## src/rtl/rv_pkg.sv

```systemverilog
// Shared types and constants for the instruction/data memory bridge.
package rv_pkg;

    localparam int RV_DPWIDTH = 32;
    localparam int RV_AWIDTH  = 32;

    // Read data returned when an access is abandoned by the watchdog
    localparam logic [RV_DPWIDTH-1:0] RV_ERR_DATA = '1;

    typedef enum logic [1:0] {
        ST_IDLE    = 2'd0,
        ST_IF_WAIT = 2'd1,
        ST_D_WAIT  = 2'd2
    } rv_mem_state_t;

endpackage

```

## src/rtl/rv_sat_cnt.sv

```systemverilog
// Saturating up-counter with synchronous active-low clear.
module rv_sat_cnt #(
    parameter int W = 16
) (
    input  logic         clk,
    input  logic         rst,
    input  logic         i_inc,
    output logic [W-1:0] o_cnt
);

    always_ff @(posedge clk) begin
        if (!rst)
            o_cnt <= '0;
        else if (i_inc && (o_cnt != '1))
            o_cnt <= o_cnt + W'(1);
    end

endmodule

```

## src/rtl/rv_mem_bridge.sv

```systemverilog
// Arbitrates instruction fetch and data ports onto one single-port memory; data wins ties.
// Optional watchdog with sticky mem_err when RV_MEM_TIMEOUT_EN is defined.
module rv_mem_bridge
    import rv_pkg::*;
#(
    parameter int DPWIDTH   = RV_DPWIDTH,
    parameter int AWIDTH    = RV_AWIDTH,
    parameter int TO_CYCLES = 64
) (
    input  logic               clk,
    input  logic               rst,
    input  logic               if_req,
    input  logic [AWIDTH-1:0]  if_addr,
    output logic [DPWIDTH-1:0] if_rdata,
    output logic               if_done,
    input  logic               d_req,
    input  logic               d_we,
    input  logic [AWIDTH-1:0]  d_addr,
    input  logic [DPWIDTH-1:0] d_wdata,
    output logic [DPWIDTH-1:0] d_rdata,
    output logic               d_done,
    output logic               mem_req,
    output logic               mem_we,
    output logic [AWIDTH-1:0]  mem_addr,
    output logic [DPWIDTH-1:0] mem_wdata,
    input  logic [DPWIDTH-1:0] mem_rdata,
    input  logic               mem_ready,
    output logic               busy,
    output logic [15:0]        stall_cnt
`ifdef RV_MEM_TIMEOUT_EN
    ,
    output logic               mem_err
`endif
);

    rv_mem_state_t r_state;
    logic          w_stall;

`ifdef RV_MEM_TIMEOUT_EN
    localparam int WDW = $clog2(TO_CYCLES + 1);
    localparam logic [DPWIDTH-1:0] ERR_DATA = DPWIDTH'(RV_ERR_DATA);
    logic [WDW-1:0] r_wd;
    logic           r_err;
    assign mem_err = r_err;
`endif

    assign busy    = (r_state != ST_IDLE);
    assign w_stall = mem_req && !mem_ready;

    rv_sat_cnt #(.W(16)) u_stall_cnt (
        .clk   (clk),
        .rst   (rst),
        .i_inc (w_stall),
        .o_cnt (stall_cnt)
    );

    always_ff @(posedge clk) begin
        if (!rst) begin
            r_state   <= ST_IDLE;
            mem_req   <= 1'b0;
            mem_we    <= 1'b0;
            mem_addr  <= '0;
            mem_wdata <= '0;
            if_rdata  <= '0;
            d_rdata   <= '0;
            if_done   <= 1'b0;
            d_done    <= 1'b0;
`ifdef RV_MEM_TIMEOUT_EN
            r_wd      <= '0;
            r_err     <= 1'b0;
`endif
        end else begin
            if_done <= 1'b0;
            d_done  <= 1'b0;
            case (r_state)
                ST_IDLE: begin
`ifdef RV_MEM_TIMEOUT_EN
                    r_wd <= '0;
`endif
                    // mem_ready seen here belongs to no access and is dropped
                    if (d_req) begin
                        r_state   <= ST_D_WAIT;
                        mem_req   <= 1'b1;
                        mem_we    <= d_we;
                        mem_addr  <= d_addr;
                        mem_wdata <= d_wdata;
                    end else if (if_req) begin
                        r_state  <= ST_IF_WAIT;
                        mem_req  <= 1'b1;
                        mem_we   <= 1'b0;
                        mem_addr <= if_addr;
                    end
                end
                default: begin
                    if (mem_ready) begin
                        r_state <= ST_IDLE;
                        mem_req <= 1'b0;
                        if (r_state == ST_IF_WAIT) begin
                            if_done  <= 1'b1;
                            if_rdata <= mem_rdata;
                        end else begin
                            d_done <= 1'b1;
                            if (!mem_we)
                                d_rdata <= mem_rdata;
                        end
                    end
`ifdef RV_MEM_TIMEOUT_EN
                    else if (r_wd == WDW'(TO_CYCLES - 1)) begin
                        r_state <= ST_IDLE;
                        mem_req <= 1'b0;
                        r_err   <= 1'b1;
                        if (r_state == ST_IF_WAIT) begin
                            if_done  <= 1'b1;
                            if_rdata <= ERR_DATA;
                        end else begin
                            d_done <= 1'b1;
                            if (!mem_we)
                                d_rdata <= ERR_DATA;
                        end
                    end else begin
                        r_wd <= r_wd + WDW'(1);
                    end
`endif
                end
            endcase
        end
    end

endmodule

```

## config.mk

```make
export PLATFORM = asap7
export DESIGN_NAME = rv_mem_bridge
export DESIGN_NICKNAME = d
export VERILOG_FILES = /design/src/rtl/rv_pkg.sv /design/src/rtl/rv_sat_cnt.sv /design/src/rtl/rv_mem_bridge.sv
export SDC_FILE = /design/constraint.sdc
export NUM_CORES = 1
export LEC_CHECK = 0
export ABC_AREA = 1
export BUFFER_PORTS_ARGS = -buffer_cell BUFx3_ASAP7_75t_R
export CORE_MARGIN = 1.2
export CORE_UTILIZATION = 45
export CORNER = TC
export CTS_BUF_LIST = BUFx8_ASAP7_75t_R BUFx16f_ASAP7_75t_R
export DETAILED_ROUTE_END_ITERATION = 10
export PLACE_DENSITY = 0.8
export SYNTH_ARGS = -nofsm -noshare
export SYNTH_HDL_FRONTEND = slang
export SYNTH_SLANG_ARGS = --single-unit
```

## constraint.sdc

```tcl
# times in ps, capacitances in fF
create_clock -name clk -period 330 [get_ports clk]
set_input_delay 49.5 -clock clk [delete_from_list [all_inputs] [get_ports clk]]
set_output_delay 49.5 -clock clk [all_outputs]
set_load 1 [all_outputs]
```

## asap7_excerpts/config.mk

```make
# From asap7/config.mk (excerpt)
# A value set with ?= is a default, which the design's own settings replace.
export DONT_USE_CELLS          = *x1p*_ASAP7* *xp*_ASAP7*
export DONT_USE_CELLS          += SDF* ICG*
export MIN_ROUTING_LAYER       ?= M2
export MIN_CLK_ROUTING_LAYER   ?= M4
export MAX_ROUTING_LAYER       ?= M7
```

## asap7_excerpts/tech.lef

```lef
# From asap7/lef/asap7_tech_1x_201209.lef (excerpt)
LAYER M2
  TYPE ROUTING ;
  DIRECTION HORIZONTAL ;
  WIDTH 0.018 ;
  PITCH 0.045 0.036 ;
END M2
LAYER M3
  TYPE ROUTING ;
  DIRECTION VERTICAL ;
  PITCH 0.036 ;
  WIDTH 0.018 ;
END M3
LAYER M4
  TYPE ROUTING ;
  DIRECTION HORIZONTAL ;
  PITCH 0.048 ;
  WIDTH 0.024 ;
END M4
LAYER M5
  TYPE ROUTING ;
  DIRECTION VERTICAL ;
  PITCH 0.048 ;
  WIDTH 0.024 ;
END M5
LAYER M6
  TYPE ROUTING ;
  DIRECTION HORIZONTAL ;
  PITCH 0.064 ;
  WIDTH 0.032 ;
END M6
LAYER M7
  TYPE ROUTING ;
  DIRECTION VERTICAL ;
  PITCH 0.064 ;
  WIDTH 0.032 ;
  TYPE ROUTING ;
  DIRECTION VERTICAL ;
END M7
# From asap7/lef/asap7sc7p5t_28_R_1x_220121a.lef (excerpt)
SITE asap7sc7p5t
  CLASS CORE ;
  SIZE 0.054 BY 0.270 ;
END asap7sc7p5t
```

## asap7_excerpts/setRC.tcl

```tcl
# From asap7/setRC.tcl (excerpt)
# kohm/um and fF/um, for estimates until the routed wires are extracted.
set_layer_rc -layer M2 -resistance 4.62311E-02 -capacitance 1.84542E-01
set_layer_rc -layer M3 -resistance 3.63251E-02 -capacitance 1.53955E-01
set_layer_rc -layer M4 -resistance 2.03083E-02 -capacitance 1.89434E-01
set_layer_rc -layer M5 -resistance 1.93005E-02 -capacitance 1.71593E-01
set_layer_rc -layer M6 -resistance 1.18619E-02 -capacitance 1.76146E-01
set_layer_rc -layer M7 -resistance 1.25311E-02 -capacitance 1.47030E-01
set_wire_rc -signal -resistance 3.23151E-02 -capacitance 1.73323E-01
set_wire_rc -clock -resistance 5.13971E-02 -capacitance 1.44549E-01
```

## asap7_excerpts/cells.lib

```liberty
/* Excerpt of the cell library that the flow read, with its values unchanged. Cells: for some kinds
   of gate, the type with the most total area after synthesis of the first run. It also covers part
   of the worst setup path after synthesis of the first run. Delay tables are given for some arcs of
   that path. Of an arc's conditions, only those that set its delay on the path are kept. All files
   have the units and conditions of the first. Other cells, attributes and tables are omitted. */
/* asap7/lib/NLDM/asap7sc7p5t_AO_RVT_TT_nldm_211120.lib.gz */
library (asap7sc7p5t_AO_RVT_TT_nldm_211120) {
  delay_model : table_lookup;
  capacitive_load_unit (1,ff);
  leakage_power_unit : "1pW";
  time_unit : "1ps";
  voltage_unit : "1V";
  nom_temperature : 25;
  nom_voltage : 0.7;
  operating_conditions (PVT_0P7V_25C) {
    process : 1;
    temperature : 25;
    voltage : 0.7;
  }
  lu_table_template (delay_template_7x7_x1) {
    variable_1 : input_net_transition;
    variable_2 : total_output_net_capacitance;
  }
  cell (AOI21x1_ASAP7_75t_R) {
    area : 0.11664;
    pin (Y) {
      direction : output;
      function : "(!A1 * !B) + (!A2 * !B)";
      timing () {
        related_pin : "A2";
        timing_sense : negative_unate;
        timing_type : combinational;
        cell_rise (delay_template_7x7_x1) {
          index_1 ("5, 10, 20, 40, 80, 160, 320");
          index_2 ("0.36, 0.72, 1.44, 2.88, 5.76, 11.52, 23.04");
          values ( \
            "8.81627, 10.2534, 13.0825, 18.6841, 29.846, 52.1161, 96.6249", \
            "10.205, 11.6247, 14.4887, 20.0967, 31.2791, 53.5571, 98.0454", \
            "12.4691, 14.1163, 17.1697, 22.8172, 33.9947, 56.2696, 100.784", \
            "15.6743, 17.6764, 21.3561, 27.8388, 39.3208, 61.6117, 106.311", \
            "20.0445, 22.7222, 27.3163, 35.4464, 48.9634, 72.4076, 117.14", \
            "26.1347, 29.6034, 35.6474, 46.218, 63.007, 91.2883, 138.723", \
            "35.3782, 39.8761, 47.9934, 61.3944, 83.2175, 118.549, 175.997" \
          );
        }
      }
    }
    pin (A1) {
      direction : input;
      capacitance : 1.11252;
      rise_capacitance : 1.09883;
      fall_capacitance : 1.11252;
    }
    pin (A2) {
      direction : input;
      capacitance : 0.963289;
      rise_capacitance : 0.963289;
      fall_capacitance : 0.962465;
    }
    pin (B) {
      direction : input;
      capacitance : 1.13437;
      rise_capacitance : 1.13437;
      fall_capacitance : 1.1324;
    }
  }
}
/* asap7/lib/NLDM/asap7sc7p5t_INVBUF_RVT_TT_nldm_220122.lib.gz */
library (asap7sc7p5t_INVBUF_RVT_TT_nldm_211120) {
  cell (INVx1_ASAP7_75t_R) {
    area : 0.04374;
    leakage_power () {
      value : 51.1588;
    }
    pin (Y) {
      direction : output;
      function : "!A";
    }
    pin (A) {
      direction : input;
      capacitance : 0.619928;
      rise_capacitance : 0.619928;
      fall_capacitance : 0.619647;
    }
  }
}
/* asap7/lib/NLDM/asap7sc7p5t_OA_RVT_TT_nldm_211120.lib.gz */
library (asap7sc7p5t_OA_RVT_TT_nldm_211120) {
  lu_table_template (delay_template_7x7_x1) {
    variable_1 : input_net_transition;
    variable_2 : total_output_net_capacitance;
  }
  cell (OA21x2_ASAP7_75t_R) {
    area : 0.10206;
    leakage_power () {
      value : 177.822;
    }
    pin (Y) {
      direction : output;
      function : "(A1 * B) + (A2 * B)";
    }
    pin (A1) {
      direction : input;
      capacitance : 0.554684;
      rise_capacitance : 0.547145;
      fall_capacitance : 0.554684;
    }
    pin (A2) {
      direction : input;
      capacitance : 0.584891;
      rise_capacitance : 0.583924;
      fall_capacitance : 0.584891;
    }
    pin (B) {
      direction : input;
      capacitance : 0.572654;
      rise_capacitance : 0.572654;
      fall_capacitance : 0.565111;
    }
  }
  cell (OAI21x1_ASAP7_75t_R) {
    area : 0.11664;
    pin (Y) {
      direction : output;
      function : "(!A1 * !A2) + (!B)";
      timing () {
        related_pin : "B";
        timing_sense : negative_unate;
        timing_type : combinational;
        when : "(!A1 * A2)";
        cell_fall (delay_template_7x7_x1) {
          index_1 ("5, 10, 20, 40, 80, 160, 320");
          index_2 ("0.72, 1.44, 2.88, 5.76, 11.52, 23.04, 46.08");
          values ( \
            "8.22744, 10.3949, 14.5718, 22.8155, 39.2879, 71.8663, 137.19", \
            "9.81541, 11.8825, 16.1018, 24.424, 40.7615, 73.4679, 138.733", \
            "12.418, 15.0063, 19.373, 27.5656, 44.0847, 76.5652, 142.019", \
            "15.9785, 19.4435, 25.0625, 34.3845, 50.7779, 83.1818, 148.368", \
            "20.6534, 25.3402, 32.9824, 45.1841, 64.108, 96.8758, 162.109", \
            "26.772, 32.9743, 43.1117, 59.5788, 85.2036, 123.983, 189.428", \
            "34.6669, 42.8067, 56.4126, 78.2367, 112.787, 164.733, 242.815" \
          );
        }
      }
    }
    pin (A1) {
      direction : input;
      capacitance : 1.1124;
      rise_capacitance : 1.1124;
      fall_capacitance : 1.09705;
    }
    pin (A2) {
      direction : input;
      capacitance : 0.952497;
      rise_capacitance : 0.952497;
      fall_capacitance : 0.952422;
    }
    pin (B) {
      direction : input;
      capacitance : 1.25069;
      rise_capacitance : 1.24855;
      fall_capacitance : 1.25069;
    }
  }
}
/* asap7/lib/NLDM/asap7sc7p5t_SEQ_RVT_TT_nldm_220123.lib */
library (asap7sc7p5t_SEQ_RVT_TT_nldm_220123) {
  lu_table_template (delay_template_7x7) {
    variable_1 : input_net_transition;
    variable_2 : total_output_net_capacitance;
  }
  cell (DFFHQNx1_ASAP7_75t_R) {
    area : 0.2916;
    leakage_power () {
      value : 229.737;
    }
    pin (QN) {
      direction : output;
      function : "IQN";
      timing () {
        related_pin : "CLK";
        timing_sense : non_unate;
        timing_type : rising_edge;
        cell_rise (delay_template_7x7) {
          index_1 ("5, 10, 20, 40, 80, 160, 320");
          index_2 ("0.72, 1.44, 2.88, 5.76, 11.52, 23.04, 46.08");
          values ( \
            "46.8856, 51.7585, 59.6949, 73.0025, 96.6372, 142.289, 233.065", \
            "48.6113, 53.4897, 61.4278, 74.7336, 98.3684, 144.016, 234.801", \
            "51.8696, 56.7494, 64.6866, 77.9935, 101.628, 147.28, 238.056", \
            "57.2704, 62.1524, 70.0953, 83.3979, 107.046, 152.682, 243.462", \
            "64.7174, 69.5804, 77.5282, 90.8352, 114.478, 160.117, 250.894", \
            "74.8327, 79.7006, 87.6505, 100.964, 124.6, 170.263, 261.046", \
            "88.0252, 92.9301, 100.866, 114.184, 137.832, 183.475, 274.383" \
          );
        }
      }
    }
    pin (CLK) {
      direction : input;
      capacitance : 0.474736;
      rise_capacitance : 0.474467;
      fall_capacitance : 0.474736;
    }
    pin (D) {
      direction : input;
      capacitance : 0.558822;
      rise_capacitance : 0.558822;
      fall_capacitance : 0.555706;
    }
    ff (IQN,IQNN) {
      clocked_on : "CLK";
      next_state : "!D";
    }
  }
}
/* asap7/lib/NLDM/asap7sc7p5t_SIMPLE_RVT_TT_nldm_211120.lib.gz */
library (asap7sc7p5t_SIMPLE_RVT_TT_nldm_211120) {
  cell (NAND2x1_ASAP7_75t_R) {
    area : 0.08748;
    leakage_power () {
      value : 91.2355;
    }
    pin (Y) {
      direction : output;
      function : "(!A) + (!B)";
    }
    pin (A) {
      direction : input;
      capacitance : 0.990183;
      rise_capacitance : 0.990183;
      fall_capacitance : 0.953971;
    }
    pin (B) {
      direction : input;
      capacitance : 0.990331;
      rise_capacitance : 0.988843;
      fall_capacitance : 0.990331;
    }
  }
}
```

Word-level counts from Yosys, hierarchy flattened
Index checks and enable logic that the tools add are counted.
- register bits after elaboration: 150
- input bits: 134
- word-level logic and storage cells: 46
- $add $sub $neg: 1
- eq/ne operators: 3
- muxes and demuxes: 14
- bitwise operators: 5
- reductions and logical operators: 13
- operator list (operator ; number):
    $mux 32 ; 2
    $add 16x1->16 const B ; 1
    $ne 16x16->1 const B ; 1
    $mux 1 ; 8
    $mux 2 ; 4
    $reduce_and 2->1 ; 3
    $reduce_bool 2->1 ; 3
    $not 1->1 ; 5
    $reduce_and 4->1 ; 1
    $ne 3x3->1 const B ; 1
    $reduce_and 3->1 ; 1
    $reduce_or 3->1 ; 1
    $eq 2x1->1 const B ; 1
    $logic_and 1x1->1 ; 2
    $logic_not 2->1 ; 1
    $logic_not 1->1 ; 1

Longest topological paths before layout
Gate-level depths: netlist of the first run.
- word-level depth: 3
- depth in mapped cells: 8
- mapped depth without buffers: 8

By module
Synthesis of the first run repeated with hierarchy kept, for this count alone.
- cell total of the unflattened synthesis: 977
- area, all modules: 120.227 µm²
- by module, submodules not included (module ; times used ; cells each ; area each (µm²)):
    rv_mem_bridge ; 1 ; 835 ; 104.349
    rv_sat_cnt ; 1 ; 142 ; 15.878

Worst setup path before layout of the first run
Ideal clock, no wire load.
- path type: register to register
- start point: reg u_stall_cnt.o_cnt[12]
- end point: reg u_stall_cnt.o_cnt[13]
- setup time: 21.6 ps
- arrival time: 223.1 ps
- path slack: 85.3 ps
- cell stages (with the launch flop): 8
- buffers on the path: 1
- cell sequence: DFFHQNx1 NOR2x2 NAND2x1 NOR2x1 AOI21x1 BUFx6f OAI21x1 AOI21x1
- word-level cells in the longest chain between the ends: 2
- RTL lines (item ; line ; RTL):
    start: declaration ; rv_sat_cnt.sv:8 ; output logic [W-1:0] o_cnt
    start signal: assignment ; rv_sat_cnt.sv:15 ; o_cnt <= o_cnt + W'(1);
    parallel branches: the longest is 2 deep, another holds $add 16x1->16 ; n/a ;
Parallel ways; which one is timed is not known.
A chain may end at the register's enable or synchronous reset.

Worst setup path after layout of the first run
- start point: reg mem_we
- end point: out mem_we
- RTL lines (item ; line ; RTL):
    start: declaration ; rv_mem_bridge.sv:23 ; output logic mem_we,
    start signal: assignment ; rv_mem_bridge.sv:84 ; mem_we <= d_we;
No word-level cell between the ends.

Cells and area after synthesis of the first run, for the excerpt's cell types
- cells by type (library cell ; number ; area of all instances (µm²)):
    DFFHQNx1 ; 150 ; 43.740
    OA21x2 ; 130 ; 13.268
    INVx1 ; 158 ; 6.911
    NAND2x1 ; 52 ; 4.549
    AOI21x1 ; 17 ; 1.983
    OAI21x1 ; 10 ; 1.166
    types not in the excerpt (23) ; 281 ; 27.279
    total ; 798 ; 98.896

Cell delays on the worst setup path before layout of the first run
Ideal clock, no wire load.
- path type: register to register
- clock arrival at the launching flip-flop: 0.0 ps
- arcs (library cell ; pins ; transitions ; input slew (ps) ; output load (fF) ; arc delay (ps)):
    DFFHQNx1 ; CLK->QN ; rise->rise ; 0.0 ; 5.30 ; 69.1
    NOR2x2 ; A->Y ; rise->fall ; 57.0 ; 2.50 ; 23.9
    NAND2x1 ; A->Y ; fall->rise ; 24.3 ; 1.95 ; 22.3
    NOR2x1 ; A->Y ; rise->fall ; 26.6 ; 2.57 ; 22.4
    AOI21x1 ; A2->Y ; fall->rise ; 25.7 ; 4.06 ; 28.9
    BUFx6f ; A->Y ; rise->rise ; 43.2 ; 10.32 ; 31.1
    OAI21x1 ; B->Y ; rise->fall ; 20.2 ; 0.96 ; 13.3
    AOI21x1 ; A2->Y ; fall->rise ; 14.4 ; 0.56 ; 12.0
- arrival time: 223.1 ps
- required time: 308.4 ps
- path slack: 85.3 ps

==> results of run 1 <==
==> final timing paths <==
check	from	to	slack, ps	cells after the start
worst max register to register	u_stall_cnt.o_cnt[12]	u_stall_cnt.o_cnt[13]	53	7
worst min register to register	u_stall_cnt.o_cnt[15]	u_stall_cnt.o_cnt[15]	60	1
worst max-delay path	mem_we	mem_we	47	3
worst min-delay path	if_req	r_state[0]	10	4
==> state kept, by name, indices dropped and copies added, names as in the netlist, 2 cells and up <==
register and flops:
d_rdata 32, if_rdata 32, mem_addr 32, mem_wdata 32
r_state 2, u_stall_cnt.o_cnt 16
==> power by group through the flow <==
stage | sequential (uW) | clock (uW) | combinational [uW]
2_1_floorplan | 628 | 0 | 169
3_3_place_gp | 630 | 0 | 272
3_5_place_dp | 630 | 0 | 274
4_1_cts | 615 | 708 | 289
5_1_grt | 616 | 727 | 303
6_report | 615 | 702 | 288
==> worst max-delay path, cell delays in order (launching register included) <==
cell,delay [ps]
DFFHQNx1,52
INVx1,12
BUFx3,46
BUFx3,35
==> kinds of logic after synthesis <==
| group | after synthesis | share of synthesized area [%] |
|---|---|---|
| buf+inv | 218 | 11.7 |
| flops | 150 | 44.2 |
| compound gates | 259 | 27.6 |
| simple gates | 171 | 16.5 |
==> cells in the mapped netlist <==
master / n
AND4x1: 1
INVx1: 158
NOR3x1: 3
NAND3x1: 2
AND2x2: 38
AO21x1: 36
BUFx8: 1
BUFx2: 47
OR4x1: 32
DFFHQNx1: 150
BUFx6f: 1
BUFx3: 4
OAI21x1: 10
BUFx4f: 1
INVx2: 5
OA211x2: 64
AND3x1: 3
OA21x2: 130
NAND2x1: 52
AO22x1: 1
AO21x2: 1
OR3x1: 1
AOI21x1: 17
NOR2x2: 6
BUFx5: 1
OR2x2: 1
NAND2x2: 2
AND2x6: 1
NOR2x1: 29
==> layout make-up <==
type                    instances  area share, %
flip-flops and latches        150           32.0
multi-input cells             430           31.9
repair buffers                362           22.6
inverters                     163           5.27
clock buffers                  21           4.72
well taps                     108           2.30
clock inverters                11           1.16
==> routing by layer <==
| metal | global-route usage (%) | vias to the layer above | wire (um) |
|---|---|---|---|
| M2 | 23.2 | 4127 | 957 |
| M1 | - | 3238 | - |
| M3 | 19.1 | 589 | 1130 |
| M5 | 2.97 | 2 | 94 |
| M6 | 0 | 0 | 0 |
| M7 | 0 | - | 0 |
| M4 | 5.65 | 133 | 358 |
==> through the flow <==
step           area (sq um)  hold slack (ps)  cells  setup slack [ps]  utilization [%]
5_1_grt                 137             6.88   1245              41.3             63.6
3_3_place_gp            124             59.9   1148              62.1             57.6
2_1_floorplan          98.9             52.1    798              85.3                -
4_1_cts                 137             6.93   1245              45.8             63.6
6_report                137             10.2   1245              46.5             63.6
3_5_place_dp            124             59.5   1148              57.7             57.6
==> results.ini, run 1 <==
[cells_and_area]
drive_gt1_share_pct=56.5
multi_input_area_sq_um=43.6
fin_nets=1258
fill_cells=1028
final_common_cell=BUFx3
area_delta_synth_final_pct=38.2
final-seq-area_sq_um=43.7
mostFrequentLayoutCells=294 x BUFx3, 158 x INVx1, 150 x DFFHQNx1
antenna_cells=0

[grt]
grt_util_all_layers_pct=10.3
grt_start_max_net_pins=62
grt_overflow=0
grt_pass1_wl_um=4020
grt_pass1_vias=7796

[routing]
via_per_inst=6.50
dr.first_iter.drc_count=187
ant_nets=0
wl_per_cell_um=2.04
drtPass1Iterations=4
vias=8089
routed_wl_um=2540
drc=0

[power_and_ir_drop]
p_comb_share_pct=18.0
p_total_uw=1610
peakVddDrop_mv=4.78
internal-power_uw=1200
p_seq_share_pct=38.3
switching_share_pct=25.5
switching_power_uw=410
p_per_area_nw_per_um2=11700
leakage_uw=0.139
p_clk_share_pct=43.7

[critical_path]
worstSetupPathType=reg -> out
start_kind=flop
cp.arrival_ps=234
cp_max_fo=34
crit_path_end_kind=output port
required_ps=281

[synthesis]
synth_area_per_cell_sq_um=0.124
synth_area_sq_um=98.9
synthTopCellsByArea=DFFHQNx1 44%, OA21x2 13%, OA211x2 7.5%, INVx1 7.0%, NAND2x1 4.6%
ys_seq_area_share_pct=44.2
synth_cell_types=29
yosysWarnings=1
ys_ff_latch=150
synth_top_area_share_pct=44.2
synth.net_count=932
netlist_instances=798
synth_top_area_cell=DFFHQNx1

[cts]
clk_pin_slew_ps=13
cts_resized=0
clock-sinks=150
cts_made_buffers=17
htree_levels=4
cts_max_path_buffers=2
post_cts.repair.setup_buffers=0
cts_tree=built
clock_latency_ps=77
clockRootBuffer=BUFx8
cts_hold_buffers=65

[sta]
max_freq_mhz=3530
fin_tns_setup_ps=0
clock_skew_ps=5.54
period_share_pct=85.9
drv_slew=0
finalSetupViolCount=0
worst_pin_slew_ps=144
hold_violations=0
relSlewSlack_pct=54.9
rsz0062_at_grt=no
period_minus_slack_ps=283

[floorplanning]
initial_core_util_pct=46.0
dieWidth_um=17.2
die_h_um=17.2
dieArea_sq_um=297
core_area_sq_um=215
num_io_pins=283
num_rows=54

[place]
finalWeightedCongestion=0.559
portBuffers=282
hpwlAfterDp_um=1840

[min_path]
holdCritPathClass=in -> reg

[run]
maxCapViolations=0

[status]
status=finished clean

Power figures use the tool's default switching activity.
==> run 2, diff against run 1 <==
--- a/config.mk
+++ b/config.mk
@@ -7,12 +7,12 @@
 export LEC_CHECK = 0
 export ABC_AREA = 1
 export BUFFER_PORTS_ARGS = -buffer_cell BUFx3_ASAP7_75t_R
-export CORE_MARGIN = 1.2
 export CORE_UTILIZATION = 45
 export CORNER = TC
 export CTS_BUF_LIST = BUFx8_ASAP7_75t_R BUFx16f_ASAP7_75t_R
 export DETAILED_ROUTE_END_ITERATION = 10
 export PLACE_DENSITY = 0.8
+export SLEW_MARGIN = 15
 export SYNTH_ARGS = -nofsm -noshare
 export SYNTH_HDL_FRONTEND = slang
 export SYNTH_SLANG_ARGS = --single-unit
==> constraint.sdc (replaced) <==
# times in ps, capacitances in fF
create_clock -name clk -period 330 [get_ports clk]
set_input_delay 66 -clock clk [delete_from_list [all_inputs] [get_ports clk]]
set_output_delay 66 -clock clk [all_outputs]
set_load 1 [all_outputs]
==> run 2 against run 1 <==
Compared with the run above:
- routed wire length shrank 6.4%
- critical path depth decreased by 1
- hold slack worse by 2.8 ps
- global-route usage shrank 0.13 points
- combinational power down 5%
- flip-flop and latch count stayed put
- clock-buffer cell count decreased by 4
- cell area fell by 3.1%
- sequential power about the same
==> results.ini, run 2 (same netlist as run 1, synthesis figures left out) <==
[floorplanning]
dieWidth_um=16.8  ; -2.3%
die_h_um=16.8  ; -2.3%
dieArea_sq_um=283  ; -4.6%
initial_core_util_pct=45.8  ; -0.17 points
num_io_pins=283  ; unchanged
core_area_sq_um=216  ; +0.37%
num_rows=54  ; unchanged

[cts]
clockRootBuffer=BUFx8
cts_made_buffers=17  ; unchanged
clock_latency_ps=77  ; about the same
clk_pin_slew_ps=15  ; +2 ps
cts_tree=built
clock-sinks=150  ; unchanged
cts_max_path_buffers=2  ; unchanged
post_cts.repair.setup_buffers=0  ; unchanged
cts_resized=0  ; unchanged
htree_levels=4  ; unchanged
cts_hold_buffers=0  ; -100%

[sta]
max_freq_mhz=3430  ; -2.6%
clock_skew_ps=6.73  ; +1.19 ps
finalSetupViolCount=0  ; unchanged
rsz0062_at_grt=no
worst_pin_slew_ps=141  ; -3.28 ps
fin_tns_setup_ps=0  ; unchanged
hold_violations=0  ; unchanged
hold_slack_ps=7.40  ; -2.79 ps
setup_ws_ps=38.9  ; -7.67 ps
drv_slew=0  ; unchanged
period_minus_slack_ps=291  ; +7.67 ps
period_share_pct=88.2  ; +2.3 points
relSlewSlack_pct=56.0  ; +1.0 points

[min_path]
min_path_cells=2  ; -2
hold_end=mem_wdata[7]
holdCritPathClass=in -> reg
min_from=d_wdata[7]

[cells_and_area]
mostFrequentLayoutCells=294 x BUFx3, 159 x INVx1, 150 x DFFHQNx1
final-seq-area_sq_um=43.7  ; unchanged
area_delta_synth_final_pct=33.8
fin_nets=1194  ; -5.1%
multi_input_area_sq_um=43.6  ; unchanged
drive_gt1_share_pct=53.8  ; -2.7 points
final_cell_area_sq_um=132  ; -3.1%
antenna_cells=0  ; unchanged
fill_cells=1125  ; +9.4%
final_common_cell=BUFx3

[critical_path]
worstSetupPathType=reg -> out
start_kind=flop
rrSetupSlack_ps=67  ; +13 ps
r2r-start=u_stall_cnt.o_cnt[0]
crit_path_end_kind=output port
cp_max_fo=14  ; -59%
cp.arrival_ps=225  ; -9 ps
ff2ff_path_depth=7  ; unchanged
required_ps=264  ; -17 ps
r2r-end=u_stall_cnt.o_cnt[13]

[power_and_ir_drop]
p_total_uw=1550  ; -3.7%
peakVddDrop_mv=5.11  ; +7.0%
p_per_area_nw_per_um2=11700  ; -0.61%
leakage_uw=0.134  ; -3.7%

[place]
dpl_cell_area_sq_um=124  ; +0.16%
hpwlAfterDp_um=1750  ; -4.9%
portBuffers=282  ; unchanged
place_ws_ps=71.8  ; +14.2 ps
finalWeightedCongestion=0.571  ; +2.2%

[routing]
dr.first_iter.drc_count=158  ; -16%
vias=7739  ; -4.3%
ant_nets=0  ; unchanged
routed_wl_um=2380  ; -6.4%
via_per_inst=6.55  ; +0.86%
wl_per_cell_um=2.02  ; -1.3%
drc=0  ; unchanged
drtPass1Iterations=4  ; unchanged

[run]
maxCapViolations=0  ; unchanged

[grt]
grt_pass1_wl_um=3740  ; -7.0%
grt_pass1_vias=7439  ; -4.6%
grt_overflow=0  ; unchanged
grt_start_max_net_pins=67  ; +8.1%
grt_util_all_layers_pct=10.2  ; -0.13 points

[status]
status=finished clean

==> run 2: changes by cell type in the layout (fill, tap and decap cells not counted), sizes merged <==
cell,previous run,this run
CKINVDC,2,6
BUF,383,315
==> run 2: layout make-up <==
type,count,area share [%]
Tap cell,108,2.38
Clock buffer,17,4.01
Timing Repair Buffer,298,19.9
Clock inverter,15,2.25
Sequential cell,150,33.0
Inverter,163,5.44
Multi-Input combinational cell,430,33.0
==> run 2: through the flow <==
| step | std cells | util (%) |
|---|---|---|
| detailed placement | 1149 | 57.5 |
| finish | 1181 | 61.4 |
| global placement | 1149 | 57.5 |
| global route | 1181 | 61.4 |
| floorplan | 798 | - |
| CTS | 1181 | 61.4 |
==> run 2: worst max-delay path by stage <==
| stage | startpoint | endpoint | slack (ps) |
|---|---|---|---|
| after CTS | mem_we | mem_we | 38 |
| final | mem_we | mem_we | 39 |
| after floorplan | u_stall_cnt.o_cnt[12] | u_stall_cnt.o_cnt[13] | 85 |
| after global routing | mem_we | mem_we | 30 |
| after detailed placement | u_stall_cnt.o_cnt[12] | u_stall_cnt.o_cnt[0] | 72 |
| after global placement | u_stall_cnt.o_cnt[0] | u_stall_cnt.o_cnt[1] | 75 |
==> run 2: critical path, stage by stage (launching register included) <==
cell      delay, ps
DFFHQNx1         53
INVx1            56
BUFx3            36
==> run 2: routing by layer <==
| layer | GRT usage, % | wire length [um] | vias to the layer above | part of all wire [%] |
|---|---|---|---|---|
| M1 | - | - | 3110 | - |
| M2 | 22.4 | 887 | 3949 | 37 |
| M3 | 18.4 | 1020 | 539 | 43 |
| M4 | 5.98 | 351 | 141 | 15 |
| M5 | 3.73 | 122 | 0 | 5.1 |
| M6 | 0 | 0 | 0 | 0 |
| M7 | 0 | 0 | - | 0 |
==> run 2: where the power goes <==
| group | total (uW) | leakage [uW] | switching [uW] | internal (uW) |
|---|---|---|---|---|
| clock network | 657 | 0.0106 | 283 | 374 |
| registers | 614 | 0.0335 | 17.7 | 597 |
| logic | 274 | 0.0901 | 118 | 156 |
==> run 3, diff against run 2 <==
--- a/config.mk
+++ b/config.mk
@@ -11,8 +11,10 @@
 export CORNER = TC
 export CTS_BUF_LIST = BUFx8_ASAP7_75t_R BUFx16f_ASAP7_75t_R
 export DETAILED_ROUTE_END_ITERATION = 10
-export PLACE_DENSITY = 0.8
+export PLACE_DENSITY = 0.78
 export SLEW_MARGIN = 15
 export SYNTH_ARGS = -nofsm -noshare
 export SYNTH_HDL_FRONTEND = slang
+export SYNTH_HIERARCHICAL = 1
+export SYNTH_MINIMUM_KEEP_SIZE = 0
 export SYNTH_SLANG_ARGS = --single-unit
==> run 3 against run 2 <==
Compared with the run above:
- total power increased by 2.9%
- routed wire length grew 7.4%
- sequential power fell by 2%
- core utilization down 3.4 points
- final cell count rose by 17%
- combinational power up 20%
- clock power about the same
- area after synthesis up 22%
- clock-buffer cell count rose by 2
- sequential share of layout area fell by 4.5 points
- critical path type unchanged
- largest power group unchanged
==> results.ini, run 3 <==
[status]
status=finished clean

[cells_and_area]
fin_cells=1376  ; +17%
antenna_cells=0  ; unchanged
mostFrequentLayoutCells=299 x BUFx3, 191 x INVx1, 171 x OAI21x1
final_common_cell=BUFx3
utilization_pct=58.0  ; -3.4 points
fin_nets=1377  ; +15%
drive_gt1_share_pct=31.1  ; -23 points
final_cell_area_sq_um=153  ; +16%
fill_cells=1399  ; +24%
area_delta_synth_final_pct=27.3

[sta]
period_share_pct=88.5  ; +0.25 points
finalSetupViolCount=0  ; unchanged
max_freq_mhz=3420  ; -0.28%
rsz0062_at_grt=no
worst_pin_slew_ps=244  ; +103 ps
clock_skew_ps=5.67  ; -1.06 ps
period_minus_slack_ps=292  ; +0.827 ps
fin_tns_setup_ps=0  ; unchanged
relSlewSlack_pct=23.9  ; -32 points
hold_violations=0  ; unchanged
drv_slew=0  ; unchanged

[cts]
htree_levels=4  ; unchanged
clock_latency_ps=78  ; about the same
post_cts.repair.setup_buffers=0  ; unchanged
cts_resized=0  ; unchanged
cts_hold_buffers=0  ; unchanged
cts_tree=built
clk_pin_slew_ps=15  ; about the same
clock-sinks=150  ; unchanged
cts_max_path_buffers=2  ; unchanged
cts_made_buffers=17  ; unchanged
clockRootBuffer=BUFx8

[synthesis]
synth.net_count=1111  ; +19%
yosys-top-cells-count=190 x INVx1, 171 x OAI21x1, 150 x DFFHQNx1
netlist_instances=977  ; +22%
synth_cell_types=24  ; -17%
ys.flop_type=DFFHQNx1
synthTopCellsByArea=DFFHQNx1 36%, OAI21x1 17%, NOR2x1 9.9%, AOI21x1 7.6%, INVx1 6.9%
ys_seq_area_share_pct=36.4  ; -7.8 points
synth_area_sq_um=120  ; +22%
synth_area_per_cell_sq_um=0.123  ; -0.70%
synth_top_area_share_pct=36.4  ; -7.8 points
yosysWarnings=33  ; +32
ys_ff_latch=150  ; unchanged
synthArstFlopShare_pct=0  ; unchanged
synth_most_common_cell=INVx1
synth_top_area_cell=DFFHQNx1

[place]
finalWeightedCongestion=0.558  ; -2.4%
portBuffers=282  ; unchanged
dpl_cell_area_sq_um=146  ; +17%
hpwlAfterDp_um=2020  ; +16%
placedCellCount=1344  ; +17%

[floorplanning]
dieWidth_um=18.3  ; +9.0%
num_rows=60  ; +11%
num_io_pins=283  ; unchanged
dieArea_sq_um=337  ; +19%
die_h_um=18.3  ; +9.0%
core_area_sq_um=264  ; +22%
initial_core_util_pct=45.5  ; -0.34 points

[min_path]
holdCritPathClass=in -> reg
min_path_cells=3  ; +1

[critical_path]
cp_max_fo=7  ; -7
cp.arrival_ps=226  ; about the same
start_kind=flop
worstSetupPathType=reg -> out
required_ps=264  ; about the same
ff2ff_path_depth=8  ; +1
crit_path_end_kind=output port

[power_and_ir_drop]
p_total_uw=1590  ; +2.9%
p_per_area_nw_per_um2=10400  ; -11%
peakVddDrop_mv=5.12  ; +0.17%
p_clk_share_pct=41.5  ; -1.0 points
internal-power_uw=1130  ; about the same
switching_power_uw=463  ; +10%
switching_share_pct=29.1  ; +2.0 points
p_seq_share_pct=37.8  ; -1.9 points
leakage_uw=0.141  ; +5.0%
p_comb_share_pct=20.7  ; +3.0 points

[routing]
wl_per_cell_um=1.86  ; -7.8%
wl_m3_um=1190  ; +17%
routed_wl_um=2560  ; +7.4%
dr.first_iter.drc_count=148  ; -6.3%
m4_length_um=300  ; -15%
via_per_inst=6.19  ; -5.5%
ant_nets=0  ; unchanged
wl_m2_um=952  ; +7.3%
vias=8519  ; +10%
drc=0  ; unchanged
drtPass1Iterations=3  ; -1

[run]
maxCapViolations=0  ; unchanged

[grt]
grt_start_max_net_pins=65  ; -3.0%
grt_pass1_vias=8175  ; +9.9%
grt_util_all_layers_pct=9.33  ; -0.88 points
grt_overflow=0  ; unchanged
grt_pass1_wl_um=4120  ; +10%

run 3: cell families after synthesis:
group	Yosys count	share of synthesized area (%)
and+or+nand+nor	318	27.0
xor gates and xnor gates	2	0.267
buffers and inverters	254	11.9
DFF	150	36.4
AOI/OAI and AO/OA	253	24.4
run 3: area by class of cell:
type,instances,area [sq um],share of cell area (%)
Multi-Input combinational cell,573,62.2,40.6
Sequential cell,150,43.8,28.6
Timing Repair Buffer,308,27.6,18.1
Inverter,193,8.53,5.57
Clock buffer,19,5.95,3.89
Tap cell,120,3.50,2.29
Clock inverter,13,1.55,1.01
run 3: through the flow:
step / setup WS [ps] / hold WS (ps)
after floorplan: 4.13 / 57.1
after global placement: 57.2 / 59.2
after detailed placement: 53.6 / 60.9
after CTS: 34.3 / 6.01
after global routing: 30.9 / 4.93
final: 38.0 / 7.88
run 3: path summary, 6_finish.rpt:
| kind | startpoint | endpoint | slack (ps) |
|---|---|---|---|
| worst max register to register | u_stall_cnt/o_cnt[1] | u_stall_cnt/o_cnt[10] | 54 |
| worst max-delay path | r_state[1] | busy | 38 |
| worst min register to register | u_stall_cnt/o_cnt[15] | u_stall_cnt/o_cnt[15] | 61 |
| worst min-delay path | d_wdata[28] | mem_wdata[28] | 8 |
run 3: critical path, cell delays in order (launching register included):
cell	delay, ps
DFFHQNx2	83
NAND2x2	39
BUFx3	28
run 3: power by group through the flow:
stage               clock [uW]  combinational [uW]  sequential, uW
finish                     660                 329             601
global route               686                 345             601
CTS                        667                 331             601
detailed placement           0                 329             616
global placement             0                 328             616
floorplan                    0                 224             613
run 3: layer usage:
metal,vias to the layer above,global-route usage [%]
M1,3521,-
M4,142,5.50
M7,-,0
M3,484,17.6
M5,2,2.91
M6,0,0
M2,4370,20.1
